The PDK used here is ASAP7 with modified .lib files: the timing, capacitance and power values were changed, while the .lef, .gds and wire RC files are unchanged. All results below are for the modified .lib, and differ from what the original PDK gives.

===== config.mk =====
export PLATFORM = asap7
export DESIGN_NAME = alu_arbiter_flat
export DESIGN_NICKNAME = d
export VERILOG_FILES = /design/src/rtl/alu_arbiter_if.sv /design/src/rtl/alu_arbiter.sv /design/src/flat_wrapper.sv
export SDC_FILE = /design/constraint.sdc
export NUM_CORES = 1
export LEC_CHECK = 0
export ABC_CLOCK_PERIOD_IN_PS = 105
export BC_NLDM_LIB_FILES = /design/modified/asap7sc7p5t_AO_RVT_FF_nldm_211120.lib /design/modified/asap7sc7p5t_INVBUF_RVT_FF_nldm_220122.lib /design/modified/asap7sc7p5t_OA_RVT_FF_nldm_211120.lib /design/modified/asap7sc7p5t_SIMPLE_RVT_FF_nldm_211120.lib /design/modified/asap7sc7p5t_SEQ_RVT_FF_nldm_220123.lib
export BUFFER_PORTS_ARGS = -buffer_cell BUFx2_ASAP7_75t_R
export CAP_MARGIN = 40
export CORE_MARGIN = 1.2
export CORE_UTILIZATION = 32
export CORNER = BC
export DETAILED_ROUTE_END_ITERATION = 8
export PLACE_DENSITY = 0.76
export SLEW_MARGIN = 0
export SYNTH_ARGS = -nofsm -noshare
export SYNTH_HDL_FRONTEND = slang
export SYNTH_SLANG_ARGS = --single-unit

===== constraint.sdc =====
# times in ps, capacitances in fF
create_clock -name clk -period 105 [get_ports clk]
set_clock_uncertainty 5 [all_clocks]
set_input_delay 10.5 -clock clk [delete_from_list [all_inputs] [get_ports clk]]
set_output_delay 10.5 -clock clk [all_outputs]
set_load 10 [all_outputs]

===== src/rtl/alu_arbiter_if.sv =====
// Requester, response and ALU-side signal bundle for alu_arbiter.
// slave = arbiter view, master = environment view.
interface alu_arbiter_if #(
    parameter int DATA_W = 32
);
    logic              req0_valid;
    logic              req1_valid;
    logic              req0_ready;
    logic              req1_ready;
    logic [DATA_W-1:0] req0_a;
    logic [DATA_W-1:0] req0_b;
    logic [DATA_W-1:0] req1_a;
    logic [DATA_W-1:0] req1_b;
    logic              req0_risc;
    logic              req1_risc;
    logic [2:0]        req0_funct3;
    logic [2:0]        req1_funct3;
    logic              resp0_valid;
    logic              resp1_valid;
    logic [DATA_W-1:0] resp_data;
    logic [DATA_W-1:0] alu_a;
    logic [DATA_W-1:0] alu_b;
    logic              alu_in_valid;
    logic              alu_risc;
    logic [2:0]        alu_funct3;
    logic [DATA_W-1:0] alu_out;
    logic              alu_out_valid;
    logic              busy;
    logic              err;

    modport slave (
        input  req0_valid, req1_valid,
        input  req0_a, req0_b, req1_a, req1_b,
        input  req0_risc, req1_risc,
        input  req0_funct3, req1_funct3,
        input  alu_out, alu_out_valid,
        output req0_ready, req1_ready,
        output resp0_valid, resp1_valid, resp_data,
        output alu_a, alu_b, alu_in_valid,
        output alu_risc, alu_funct3,
        output busy, err
    );

    modport master (
        output req0_valid, req1_valid,
        output req0_a, req0_b, req1_a, req1_b,
        output req0_risc, req1_risc,
        output req0_funct3, req1_funct3,
        output alu_out, alu_out_valid,
        input  req0_ready, req1_ready,
        input  resp0_valid, resp1_valid, resp_data,
        input  alu_a, alu_b, alu_in_valid,
        input  alu_risc, alu_funct3,
        input  busy, err
    );
endinterface


===== src/rtl/alu_arbiter.sv =====
// alu_arbiter: two requesters sharing one 2-cycle pipelined ALU.
// Define ALU_ARB_RR_EN for round-robin; default is fixed priority (port 0).
module alu_arbiter #(
    parameter int DATA_W = 32
) (
    input logic          clk,
    input logic          rst,
    alu_arbiter_if.slave bus
);
    logic              w_both;
    logic              w_pick1;
    logic              w_g0;
    logic              w_g1;
    logic              w_grant;
    logic [DATA_W-1:0] w_a;
    logic [DATA_W-1:0] w_b;
    logic              r_v0;
    logic              r_id0;
    logic              r_v1;
    logic              r_id1;
    logic              r_risc;
    logic [2:0]        r_funct3;
    logic              r_err;
    logic [1:0]        r_quiet;

`ifdef ALU_ARB_RR_EN
    logic r_last;
    assign w_pick1 = ~r_last;
`else
    assign w_pick1 = 1'b0;
`endif

    assign w_both  = bus.req0_valid & bus.req1_valid;
    assign w_g0    = rst & bus.req0_valid & ~(w_both & w_pick1);
    assign w_g1    = rst & bus.req1_valid & ~(w_both & ~w_pick1);
    assign w_grant = w_g0 | w_g1;

    always_comb begin
        w_a = '0;
        w_b = '0;
        if (w_g0) begin
            w_a = bus.req0_a;
            w_b = bus.req0_b;
        end else if (w_g1) begin
            w_a = bus.req1_a;
            w_b = bus.req1_b;
        end
    end

    assign bus.req0_ready   = w_g0;
    assign bus.req1_ready   = w_g1;
    assign bus.alu_a        = w_a;
    assign bus.alu_b        = w_b;
    assign bus.alu_in_valid = w_grant;
    assign bus.alu_risc     = r_risc;
    assign bus.alu_funct3   = r_funct3;
    assign bus.resp_data    = bus.alu_out;
    assign bus.resp0_valid  = rst & bus.alu_out_valid & r_v1 & ~r_id1;
    assign bus.resp1_valid  = rst & bus.alu_out_valid & r_v1 & r_id1;
    assign bus.busy         = rst & (r_v0 | r_v1);
    assign bus.err          = r_err;

    // r_quiet masks results of ops the ALU accepted before a reset
    always_ff @(posedge clk) begin
        if (!rst) begin
            r_v0     <= 1'b0;
            r_id0    <= 1'b0;
            r_v1     <= 1'b0;
            r_id1    <= 1'b0;
            r_risc   <= 1'b0;
            r_funct3 <= 3'd0;
            r_err    <= 1'b0;
            r_quiet  <= 2'd2;
        end else begin
            r_v0  <= w_grant;
            r_id0 <= w_g1;
            r_v1  <= r_v0;
            r_id1 <= r_id0;
            if (r_quiet != 2'd0)
                r_quiet <= r_quiet - 2'd1;
            if (bus.alu_out_valid && !r_v1 && r_quiet == 2'd0)
                r_err <= 1'b1;
            if (w_grant) begin
                r_risc   <= w_g1 ? bus.req1_risc : bus.req0_risc;
                r_funct3 <= w_g1 ? bus.req1_funct3 : bus.req0_funct3;
            end
        end
    end

`ifdef ALU_ARB_RR_EN
    always_ff @(posedge clk) begin
        if (!rst)
            r_last <= 1'b1;
        else if (w_grant)
            r_last <= w_g1;
    end
`endif
endmodule

===== src/flat_wrapper.sv =====
// flat-port wrapper written by rule: the top's interface ports become plain ports
module alu_arbiter_flat 
#(
    parameter int DATA_W = 32
)
  (clk, rst, bus_req0_valid, bus_req1_valid, bus_req0_a, bus_req0_b, bus_req1_a, bus_req1_b, bus_req0_risc, bus_req1_risc, bus_req0_funct3, bus_req1_funct3, bus_alu_out, bus_alu_out_valid, bus_req0_ready, bus_req1_ready, bus_resp0_valid, bus_resp1_valid, bus_resp_data, bus_alu_a, bus_alu_b, bus_alu_in_valid, bus_alu_risc, bus_alu_funct3, bus_busy, bus_err);
  alu_arbiter_if #(.DATA_W(DATA_W)) bus_i ();
  input logic clk;
  input logic rst;
  input wire logic [$bits(bus_i.req0_valid)-1:0] bus_req0_valid;
  input wire logic [$bits(bus_i.req1_valid)-1:0] bus_req1_valid;
  input wire logic [$bits(bus_i.req0_a)-1:0] bus_req0_a;
  input wire logic [$bits(bus_i.req0_b)-1:0] bus_req0_b;
  input wire logic [$bits(bus_i.req1_a)-1:0] bus_req1_a;
  input wire logic [$bits(bus_i.req1_b)-1:0] bus_req1_b;
  input wire logic [$bits(bus_i.req0_risc)-1:0] bus_req0_risc;
  input wire logic [$bits(bus_i.req1_risc)-1:0] bus_req1_risc;
  input wire logic [$bits(bus_i.req0_funct3)-1:0] bus_req0_funct3;
  input wire logic [$bits(bus_i.req1_funct3)-1:0] bus_req1_funct3;
  input wire logic [$bits(bus_i.alu_out)-1:0] bus_alu_out;
  input wire logic [$bits(bus_i.alu_out_valid)-1:0] bus_alu_out_valid;
  output wire logic [$bits(bus_i.req0_ready)-1:0] bus_req0_ready;
  output wire logic [$bits(bus_i.req1_ready)-1:0] bus_req1_ready;
  output wire logic [$bits(bus_i.resp0_valid)-1:0] bus_resp0_valid;
  output wire logic [$bits(bus_i.resp1_valid)-1:0] bus_resp1_valid;
  output wire logic [$bits(bus_i.resp_data)-1:0] bus_resp_data;
  output wire logic [$bits(bus_i.alu_a)-1:0] bus_alu_a;
  output wire logic [$bits(bus_i.alu_b)-1:0] bus_alu_b;
  output wire logic [$bits(bus_i.alu_in_valid)-1:0] bus_alu_in_valid;
  output wire logic [$bits(bus_i.alu_risc)-1:0] bus_alu_risc;
  output wire logic [$bits(bus_i.alu_funct3)-1:0] bus_alu_funct3;
  output wire logic [$bits(bus_i.busy)-1:0] bus_busy;
  output wire logic [$bits(bus_i.err)-1:0] bus_err;
  assign bus_i.req0_valid = bus_req0_valid;
  assign bus_i.req1_valid = bus_req1_valid;
  assign bus_i.req0_a = bus_req0_a;
  assign bus_i.req0_b = bus_req0_b;
  assign bus_i.req1_a = bus_req1_a;
  assign bus_i.req1_b = bus_req1_b;
  assign bus_i.req0_risc = bus_req0_risc;
  assign bus_i.req1_risc = bus_req1_risc;
  assign bus_i.req0_funct3 = bus_req0_funct3;
  assign bus_i.req1_funct3 = bus_req1_funct3;
  assign bus_i.alu_out = bus_alu_out;
  assign bus_i.alu_out_valid = bus_alu_out_valid;
  assign bus_req0_ready = bus_i.req0_ready;
  assign bus_req1_ready = bus_i.req1_ready;
  assign bus_resp0_valid = bus_i.resp0_valid;
  assign bus_resp1_valid = bus_i.resp1_valid;
  assign bus_resp_data = bus_i.resp_data;
  assign bus_alu_a = bus_i.alu_a;
  assign bus_alu_b = bus_i.alu_b;
  assign bus_alu_in_valid = bus_i.alu_in_valid;
  assign bus_alu_risc = bus_i.alu_risc;
  assign bus_alu_funct3 = bus_i.alu_funct3;
  assign bus_busy = bus_i.busy;
  assign bus_err = bus_i.err;
  alu_arbiter #(.DATA_W(DATA_W)) u_core (.clk(clk), .rst(rst), .bus(bus_i));
endmodule

===== asap7_excerpts/config.mk =====
# Excerpt of asap7/config.mk
# The design's config.mk overrides what is set with ?=.
export DONT_USE_CELLS          = *x1p*_ASAP7* *xp*_ASAP7*
export DONT_USE_CELLS          += SDF* ICG*
export MIN_ROUTING_LAYER       ?= M2
export MIN_CLK_ROUTING_LAYER   ?= M4
export MAX_ROUTING_LAYER       ?= M7

===== asap7_excerpts/tech.lef =====
# Excerpt of asap7/lef/asap7_tech_1x_201209.lef
LAYER M2
  TYPE ROUTING ;
  DIRECTION HORIZONTAL ;
  WIDTH 0.018 ;
  PITCH 0.045 0.036 ;
END M2
LAYER M3
  TYPE ROUTING ;
  DIRECTION VERTICAL ;
  PITCH 0.036 ;
  WIDTH 0.018 ;
END M3
LAYER M4
  TYPE ROUTING ;
  DIRECTION HORIZONTAL ;
  PITCH 0.048 ;
  WIDTH 0.024 ;
END M4
LAYER M5
  TYPE ROUTING ;
  DIRECTION VERTICAL ;
  PITCH 0.048 ;
  WIDTH 0.024 ;
END M5
LAYER M6
  TYPE ROUTING ;
  DIRECTION HORIZONTAL ;
  PITCH 0.064 ;
  WIDTH 0.032 ;
END M6
LAYER M7
  TYPE ROUTING ;
  DIRECTION VERTICAL ;
  PITCH 0.064 ;
  WIDTH 0.032 ;
  TYPE ROUTING ;
  DIRECTION VERTICAL ;
END M7
# Excerpt of asap7/lef/asap7sc7p5t_28_R_1x_220121a.lef
SITE asap7sc7p5t
  CLASS CORE ;
  SIZE 0.054 BY 0.270 ;
END asap7sc7p5t

===== asap7_excerpts/setRC.tcl =====
# Excerpt of asap7/setRC.tcl
# kohm/um and fF/um, for estimates until the routed wires are extracted.
set_layer_rc -layer M2 -resistance 4.62311E-02 -capacitance 1.84542E-01
set_layer_rc -layer M3 -resistance 3.63251E-02 -capacitance 1.53955E-01
set_layer_rc -layer M4 -resistance 2.03083E-02 -capacitance 1.89434E-01
set_layer_rc -layer M5 -resistance 1.93005E-02 -capacitance 1.71593E-01
set_layer_rc -layer M6 -resistance 1.18619E-02 -capacitance 1.76146E-01
set_layer_rc -layer M7 -resistance 1.25311E-02 -capacitance 1.47030E-01
set_wire_rc -signal -resistance 3.23151E-02 -capacitance 1.73323E-01
set_wire_rc -clock -resistance 5.13971E-02 -capacitance 1.44549E-01

===== asap7_excerpts/modified/cells.lib =====
/* modified .lib (not the original values) */
/* An excerpt, not the whole library; the values are the modified ones that the flow read. Cells:
   for some kinds of gate, the type with the most total area after synthesis. Some cells of the
   worst setup path after synthesis are included. Some of that path's arcs have their delay table,
   with only the index points near the path's slews and loads. Further tables are examples, with
   their first few index points only. Units and nominal conditions, the same in each file, are given
   once. Everything else is left out. */
/* /design/modified/asap7sc7p5t_AO_RVT_FF_nldm_211120.lib (modified) */
library (asap7sc7p5t_AO_RVT_FF_nldm_211120) {
  delay_model : table_lookup;
  capacitive_load_unit (1,ff);
  leakage_power_unit : "1pW";
  time_unit : "1ps";
  voltage_unit : "1V";
  nom_voltage : 0.77;
  lu_table_template (delay_template_7x7_x1) {
    variable_1 : input_net_transition;
    variable_2 : total_output_net_capacitance;
  }
  cell (AO21x1_ASAP7_75t_R) {
    area : 0.08748;
    leakage_power () {
      value : 104.979;
    }
    pin (Y) {
      direction : output;
      function : "(A1 * A2) + (B)";
      timing () {
        related_pin : "A1";
        timing_sense : positive_unate;
        timing_type : combinational;
        cell_rise (delay_template_7x7_x1) {
          index_1 ("5, 10");
          index_2 ("0.72, 1.44, 2.88");
          values ( \
            "13.5361, 16.0332, 20.5059", \
            "14.4999, 17.0011, 21.4678" \
          );
        }
      }
    }
    pin (A1) {
      direction : input;
      capacitance : 0.427806;
      rise_capacitance : 0.427806;
      fall_capacitance : 0.422002;
    }
    pin (A2) {
      direction : input;
      capacitance : 0.437579;
      rise_capacitance : 0.437579;
      fall_capacitance : 0.437461;
    }
    pin (B) {
      direction : input;
      capacitance : 0.437779;
      rise_capacitance : 0.432504;
      fall_capacitance : 0.437779;
    }
  }
}
/* /design/modified/asap7sc7p5t_INVBUF_RVT_FF_nldm_220122.lib (modified) */
library (asap7sc7p5t_INVBUF_RVT_FF_nldm_211120) {
  lu_table_template (delay_template_7x7_x1) {
    variable_1 : input_net_transition;
    variable_2 : total_output_net_capacitance;
  }
  power_lut_template (power_template_7x7_x1) {
    variable_1 : input_transition_time;
    variable_2 : total_output_net_capacitance;
  }
  cell (BUFx2_ASAP7_75t_R) {
    area : 0.0729;
    leakage_power () {
      value : 73.062;
    }
    pin (Y) {
      direction : output;
      function : "A";
      timing () {
        related_pin : "A";
        timing_sense : positive_unate;
        timing_type : combinational;
        cell_rise (delay_template_7x7_x1) {
          index_1 ("5, 10");
          index_2 ("1.44, 2.88");
          values ( \
            "16.1696, 19.0837", \
            "18.1125, 21.0192" \
          );
        }
      }
      internal_power () {
        related_pin : "A";
        rise_power (power_template_7x7_x1) {
          index_1 ("5, 10");
          index_2 ("1.44, 2.88, 5.76");
          values ( \
            "0.277128, 0.289774, 0.303197", \
            "0.268832, 0.279845, 0.292623" \
          );
        }
      }
    }
    pin (A) {
      direction : input;
      capacitance : 0.467404;
      rise_capacitance : 0.467404;
      fall_capacitance : 0.467132;
    }
  }
  cell (INVx1_ASAP7_75t_R) {
    area : 0.04374;
    leakage_power () {
      value : 24.7883;
    }
    pin (Y) {
      direction : output;
      function : "!A";
      timing () {
        related_pin : "A";
        timing_sense : negative_unate;
        timing_type : combinational;
        cell_rise (delay_template_7x7_x1) {
          index_1 ("5, 10, 20, 40");
          index_2 ("5.76, 11.52");
          values ( \
            "18.1288, 32.9388", \
            "19.784, 34.5641", \
            "23.2043, 37.9375", \
            "29.9964, 44.9631" \
          );
        }
      }
    }
    pin (A) {
      direction : input;
      capacitance : 0.540136;
      rise_capacitance : 0.540106;
      fall_capacitance : 0.540136;
    }
  }
}
/* /design/modified/asap7sc7p5t_OA_RVT_FF_nldm_211120.lib (modified) */
library (asap7sc7p5t_OA_RVT_FF_nldm_211120) {
  lu_table_template (delay_template_7x7_x1) {
    variable_1 : input_net_transition;
    variable_2 : total_output_net_capacitance;
  }
  power_lut_template (power_template_7x7_x1) {
    variable_1 : input_transition_time;
    variable_2 : total_output_net_capacitance;
  }
  cell (OA21x2_ASAP7_75t_R) {
    area : 0.10206;
    leakage_power () {
      value : 95.8983;
    }
    pin (Y) {
      direction : output;
      function : "(A1 * B) + (A2 * B)";
      timing () {
        related_pin : "A1";
        timing_sense : positive_unate;
        timing_type : combinational;
        cell_rise (delay_template_7x7_x1) {
          index_1 ("40, 80");
          index_2 ("1.44, 2.88");
          values ( \
            "33.4305, 37.0058", \
            "41.0198, 44.6436" \
          );
        }
      }
      internal_power () {
        related_pin : "B";
        when : "(!A1 * A2)";
        rise_power (power_template_7x7_x1) {
          index_1 ("5, 10, 20");
          index_2 ("1.44, 2.88, 5.76");
          values ( \
            "0.17688, 0.185066, 0.194187", \
            "0.172074, 0.179716, 0.189322", \
            "0.168199, 0.173668, 0.177037" \
          );
        }
      }
    }
    pin (A1) {
      direction : input;
      capacitance : 0.426666;
      rise_capacitance : 0.420983;
      fall_capacitance : 0.426666;
    }
    pin (A2) {
      direction : input;
      capacitance : 0.447458;
      rise_capacitance : 0.447458;
      fall_capacitance : 0.44741;
    }
    pin (B) {
      direction : input;
      capacitance : 0.439061;
      rise_capacitance : 0.439061;
      fall_capacitance : 0.434184;
    }
  }
}
/* /design/modified/asap7sc7p5t_SIMPLE_RVT_FF_nldm_211120.lib (modified) */
library (asap7sc7p5t_SIMPLE_RVT_FF_nldm_250407) {
  lu_table_template (delay_template_7x7) {
    variable_1 : input_net_transition;
    variable_2 : total_output_net_capacitance;
  }
  power_lut_template (power_template_7x7) {
    variable_1 : input_transition_time;
    variable_2 : total_output_net_capacitance;
  }
  cell (AND3x1_ASAP7_75t_R) {
    area : 0.08748;
    cell_leakage_power : 52.2307;
    leakage_power () {
      value : 52.2307;
    }
    pin (Y) {
      direction : output;
      function : "(A * B * C)";
      timing () {
        related_pin : "A";
        timing_sense : positive_unate;
        timing_type : combinational;
        cell_rise (delay_template_7x7) {
          index_1 ("5, 10");
          index_2 ("0.72, 1.44");
          values ( \
            "16.1947, 18.8268", \
            "17.4858, 20.1032" \
          );
        }
      }
      internal_power () {
        related_pin : "C";
        rise_power (power_template_7x7) {
          index_1 ("5, 10, 20");
          index_2 ("0.72, 1.44");
          values ( \
            "0.467141, 0.479827", \
            "0.453367, 0.465916", \
            "0.440587, 0.448796" \
          );
        }
      }
    }
    pin (A) {
      direction : input;
      capacitance : 0.489991;
      rise_capacitance : 0.489316;
      fall_capacitance : 0.489991;
    }
    pin (B) {
      direction : input;
      capacitance : 0.459335;
      rise_capacitance : 0.459335;
      fall_capacitance : 0.450957;
    }
    pin (C) {
      direction : input;
      capacitance : 0.484063;
      rise_capacitance : 0.484063;
      fall_capacitance : 0.475108;
    }
  }
  cell (NOR2x1_ASAP7_75t_R) {
    area : 0.08748;
    cell_leakage_power : 36.2396;
    leakage_power () {
      value : 36.2396;
    }
    pin (Y) {
      direction : output;
      function : "(!A * !B)";
      timing () {
        related_pin : "A";
        timing_sense : negative_unate;
        timing_type : combinational;
        cell_rise (delay_template_7x7) {
          index_1 ("5, 10");
          index_2 ("0.72, 1.44, 2.88");
          values ( \
            "5.83477, 7.45926, 10.6366", \
            "6.88282, 8.55916, 11.7524" \
          );
        }
      }
    }
    pin (A) {
      direction : input;
      capacitance : 0.81708;
      rise_capacitance : 0.789563;
      fall_capacitance : 0.81708;
    }
    pin (B) {
      direction : input;
      capacitance : 0.828143;
      rise_capacitance : 0.828143;
      fall_capacitance : 0.826673;
    }
  }
}
/* /design/modified/asap7sc7p5t_SEQ_RVT_FF_nldm_220123.lib (modified) */
library (asap7sc7p5t_SEQ_RVT_FF_nldm_220123) {
  lu_table_template (delay_template_7x7) {
    variable_1 : input_net_transition;
    variable_2 : total_output_net_capacitance;
  }
  cell (DFFHQNx1_ASAP7_75t_R) {
    area : 0.2916;
    leakage_power () {
      value : 150.698;
    }
    pin (QN) {
      direction : output;
      function : "IQN";
      timing () {
        related_pin : "CLK";
        timing_sense : non_unate;
        timing_type : rising_edge;
        cell_fall (delay_template_7x7) {
          index_1 ("5, 10");
          index_2 ("0.72, 1.44");
          values ( \
            "36.4097, 40.4416", \
            "38.133, 42.1683" \
          );
        }
      }
    }
    pin (CLK) {
      direction : input;
      capacitance : 0.52201;
      rise_capacitance : 0.517449;
      fall_capacitance : 0.52201;
    }
    pin (D) {
      direction : input;
      capacitance : 0.62135;
      rise_capacitance : 0.62135;
      fall_capacitance : 0.619256;
    }
    ff (IQN,IQNN) {
      clocked_on : "CLK";
      next_state : "!D";
    }
  }
}

Results with the modified .lib:
Word level (Yosys, flattened, before mapping). Index checks and enable logic that the tools add are counted.

Add/sub/neg operators: 1. Mux-type cells: 6. Bitwise logic cells: 13. Reductions and logical operators: 5.

Operators with widths (number): 32-bit 2-to-1 mux (4); 1-bit AND (9); 3-bit 2-to-1 mux (1); 1-bit logical AND (2); 2-bit logical NOT (1); 1-bit inverter (2); 1-bit bitwise OR (2); 2-bit nonzero test (1); 2-bit by 1-bit subtractor with 2-bit output, second input constant (1); 1-bit logical NOT (1); 1-bit 2-to-1 mux (1).

Register bits after elaboration: 11. Bits of input ports: 173. Output and inout bits: 107. Logic and storage cells: 33.

Longest topological paths before layout.
Word-level depth: 5. Gate-level depth with buffers: 4. Mapped depth without buffers: 3.

Worst setup path after synthesis. No wires, ideal clock.

Path type: reg-to-reg. Start point: register u_core.bus.err (netlist name). End point: register u_core.r_err, in the netlist u_core.bus.err. Setup time: 17.2 ps. Arrival time: 102.1 ps. Data required time: 82.8 ps. Path slack: -19.3 ps. Stages on the path, launching flop included: 3. Buffers on the path: 0. Clock period less this slack: 124.3 ps. Cells stage by stage: DFFHQNx1 INVx1 OA21x2.

RTL lines: to (signal assigned) (line alu_arbiter.sv:72) `r_err <= 1'b0;`; to (signal assigned) (line alu_arbiter.sv:82) `r_err <= 1'b1;`; to (decl) (line alu_arbiter.sv:23) `logic r_err;`.

Worst setup path after layout.
Start point: register u_core.r_v1. End point: output bus_resp0_valid.

Longest elaborated chain between the ends: 2.

Ends and longest elaborated chain: from (decl) (line alu_arbiter.sv:19) `logic r_v1;`; from (signal assigned) (line alu_arbiter.sv:77) `r_v1 <= r_v0;`; 1-bit AND (2 in series) (line alu_arbiter.sv:58) `assign bus.resp0_valid = rst & bus.alu_out_valid & r_v1 & ~r_id1;`; to (decl) (line flat_wrapper.sv:24) `output wire logic [$bits(bus_i.resp0_valid)-1:0] bus_resp0_valid;`.

No other way between the ends.

The excerpt's cells in the synthesized netlist.
Instances and area: OA21x2 (number 73, area 7.450 um^2); AND3x1 (number 67, area 5.861 um^2); BUFx2 (number 56, area 4.082 um^2); DFFHQNx1 (number 11, area 3.208 um^2); NOR2x1 (number 6, area 0.525 um^2); INVx1 (number 9, area 0.394 um^2); AO21x1 (number 3, area 0.262 um^2); other types (9) (number 80, area 7.261 um^2); total (number 305, area 29.043 um^2).

Cell delays on the worst setup path before layout. No wires, ideal clock.

Path type: reg-to-reg. Launch clock arrival: 0.0 ps.

Arcs: DFFHQNx1 (timing arc CLK to QN, transitions rise to fall, input slew 0.0 ps, fanout 1, output load 0.54 fF, cell delay 33.7 ps); INVx1 (timing arc A to Y, transitions fall to rise, input slew 13.3 ps, fanout 2, output load 10.42 fF, cell delay 32.9 ps); OA21x2 (timing arc A1 to Y, transitions rise to rise, input slew 62.1 ps, fanout 1, output load 0.62 fF, cell delay 35.6 ps).

Arrival time: 102.1 ps. Data required time: 82.8 ps. Path slack: -19.3 ps.

Results with the modified .lib:
==> impl_metrics.toml <==
[sta]
hold_viol = 0
drv_slew = 0
setup_total_negative_slack_ps = -1704
layout_worst_path_cycle_share_pct = 151.0
relative_slew_margins_pct = 92.67
worst_slew_pin_slew_ps = 23.45
grt_setup_unrepaired = "true"
setup_violations = 78
period_needed_ps = 158.6
setup_slack_ps = -53.56
fmax_mhz = 6307

[clocking]
cts_tree = "done"
clock_tree.buffer_depth = 2
htreeDepth = 1
cts.clk_slew.worst_paths_ps = 20
clock_sinks = 11
cts_made_buffers = 3
clk-insertion-delay-late_ps = 37
cts.root.buffer_cell = "BUFx2"

[synthesis]
synth_top_area_share_pct = 25.65
syn-cell-area_sq_um = 29.04
synth.largest_area_cell = "OA21x2"
synth.yosys.warnings = 1
synth_area_per_cell_sq_um = 0.09522
synth.lib_cells_used.distinct = 16
synth-seq-area-share_pct = 11.04
yosys_register_bits = 11
syn_nets = 478
ys_top_cells_by_area = "OA21x2 26%, AND3x1 20%, AND2x2 20%, BUFx2 14%, DFFHQNx1 11%"
synthCells = 305

[detailed_routing]
detail_route.drc_violations = 0
drt-vias-per-instance = 6.422
drtPass1Iterations = 2
route.detailed.wl_per_inst_microns = 2.372
dr_total_vias = 3802
detail-route-antenna-nets = 0
1st_iter_drt_viols = 24
wl_microns = 1404

[placement]
finalWeightedCongestion = 0.5642
buffer_ports.inserted = 215
dp_hpwl_microns = 872.5
dp.cells = 542
dpl_worst_slack_ps = -55.74

[final_layout]
final_cell_mix = "142 x BUFx2, 84 x BUFx6f, 73 x OA21x2"
mostFrequentLayoutCell = "BUFx2"
multi_input_comb_area_sq_um = 23.11
layout.filler_cells = 408
syn2layout_area_growth_pct = 112.2
num_antenna_cells = 0
number_of_nets_in_the_final_layout = 698
drive_gt1_share_pct = 81.11
area.sequential_sq_um = 3.208
finish.cell_count_without_fillers = 592
final_core_utilization_pct = 71.03

[job]
max_cap_violations = 0

[setup_path]
critical_path.startpoint_type = "flip-flop"
crit_type = "reg -> out"
worstPathArrival_ps = 143
worst_path_maximum_fanout = 3
worstSetupEndpointType = "output pin"
crit_path_cell_trace = "INVx1 -> AND4x2 -> BUFx6f"
cpMaxStageDelayCell = "DFFHQNx1"
worst_path_dominant_cell_family = "flip-flops"
critPathRequiredTime_ps = 90
buffer_and_inverter_count_on_the_worst_path = 2
crit_path_max_incr_delay_ps = 47

[die]
floorplan.rows = 34
design.die.area_sq_um = 142.2
floorplan.io_pins = 280
die_outline_width_microns = 11.93
core_region_area_sq_um = 86.75
initial_core_util_pct = 33.48
die_h_microns = 11.93

[worst_hold_path]
holdCritPathClass = "in -> reg"

[global_routing]
first_global_vias = 3801
grt_pass1_wl_microns = 2002
grt_max_degree = 18
total_routing_resource_utilization_after_global_routing_pct = 11.30
grt_overflow = 0

[power_and_ir_drop]
max-vdd-ir-drop_mv = 7.089
p_total_uw = 1278
power_density_nw_per_um2 = 20740
power_leakage_uw = 0.04306

[run_status]
failed_checks = "setup timing"
run_status = "finished, violations left"
-- worst paths after layout --
kind	from	slack, ps	cells past startpoint	end
worst max-delay path	u_core.r_v1	-54	3	bus_resp0_valid
worst min-delay path	bus_alu_out_valid	1	3	u_core.bus.err
worst max register to register	u_core.bus.alu_funct3[1]	-18	4	u_core.bus.alu_funct3[1]
worst min register to register	u_core.r_id0	27	1	u_core.r_id1
-- cells by family after synthesis --
| family | after synthesis | share of synthesized area (%) |
|---|---|---|
| simple gates | 142 | 42.92 |
| compound gates | 80 | 28.11 |
| buf+inv | 72 | 17.92 |
| flops | 11 | 11.04 |
-- cell usage after synthesis --
cell type  number
AO21x1          3
OA21x2         73
AND3x1         67
BUFx2          56
AOI21x1         1
OA211x2         1
AND2x2         66
BUFx6f          2
BUFx3           4
AND4x1          3
OAI21x1         1
INVx4           1
INVx1           9
AO21x2          1
DFFHQNx1       11
NOR2x1          6
-- registers in the layout (all words and copies together), names as in the netlist --
name and flops:
u_core.bus.alu_funct3 3, u_core.r_id1 1, u_core.r_v1 1, u_core.r_id0 1, u_core.bus.err 1, u_core.bus.alu_risc 1, u_core.r_v0 1, u_core.r_quiet 2
-- per-stage QoR --
stage                     hold slack (ps)  instance area [sq um]
final                               1.017                  61.62
after CTS                          0.5514                  60.11
after global routing               0.3019                  61.62
after global placement              16.21                  43.78
after detailed placement            16.21                  43.78
after floorplan                     11.65                  29.73
-- layout make-up --
| cell class | count | area share, % |
|---|---|---|
| tap | 68 | 3.218 |
| inverter | 10 | 0.8992 |
| sequential | 11 | 5.206 |
| timing repair inverter | 9 | 1.798 |
| multi-input combinational | 222 | 37.51 |
| clock buffer | 3 | 0.3549 |
| clock inverter | 1 | 0.07099 |
| timing repair buffer | 268 | 50.95 |
-- timing repair --
action	in CTS	in global routing
hold endpoints to repair	1	1
setup buffers	9	5
gates resized for setup	372	24
hold buffers	1	1
gates cloned	31	4
setup endpoints to repair	78	80
pin swaps	87	45
-- metal layers --
layer,global-route usage (%),wire (microns),vias to the layer above
M7,0,0,-
M3,21.24,580,343
M4,7.856,237,162
M2,20.56,441,1847
M5,5.587,136,12
M1,-,-,1434
M6,0.7266,9,4
-- power by group --
part / internal [uW] / switching, uW
Clock: 49.0 / 53.2
Combinational: 616 / 409
Sequential: 145 / 4.78
Total: 811 / 467
-- worst reg2reg max path: cells and delay by family, from the launching register on --
family | cells | stage delay (ps)
AOI/OAI and AO/OA | 2 | 50
and+or+nand+nor | 1 | 5
buffers and inverters | 1 | 19
DFF | 1 | 45
(Power assumes the default switching activity.)
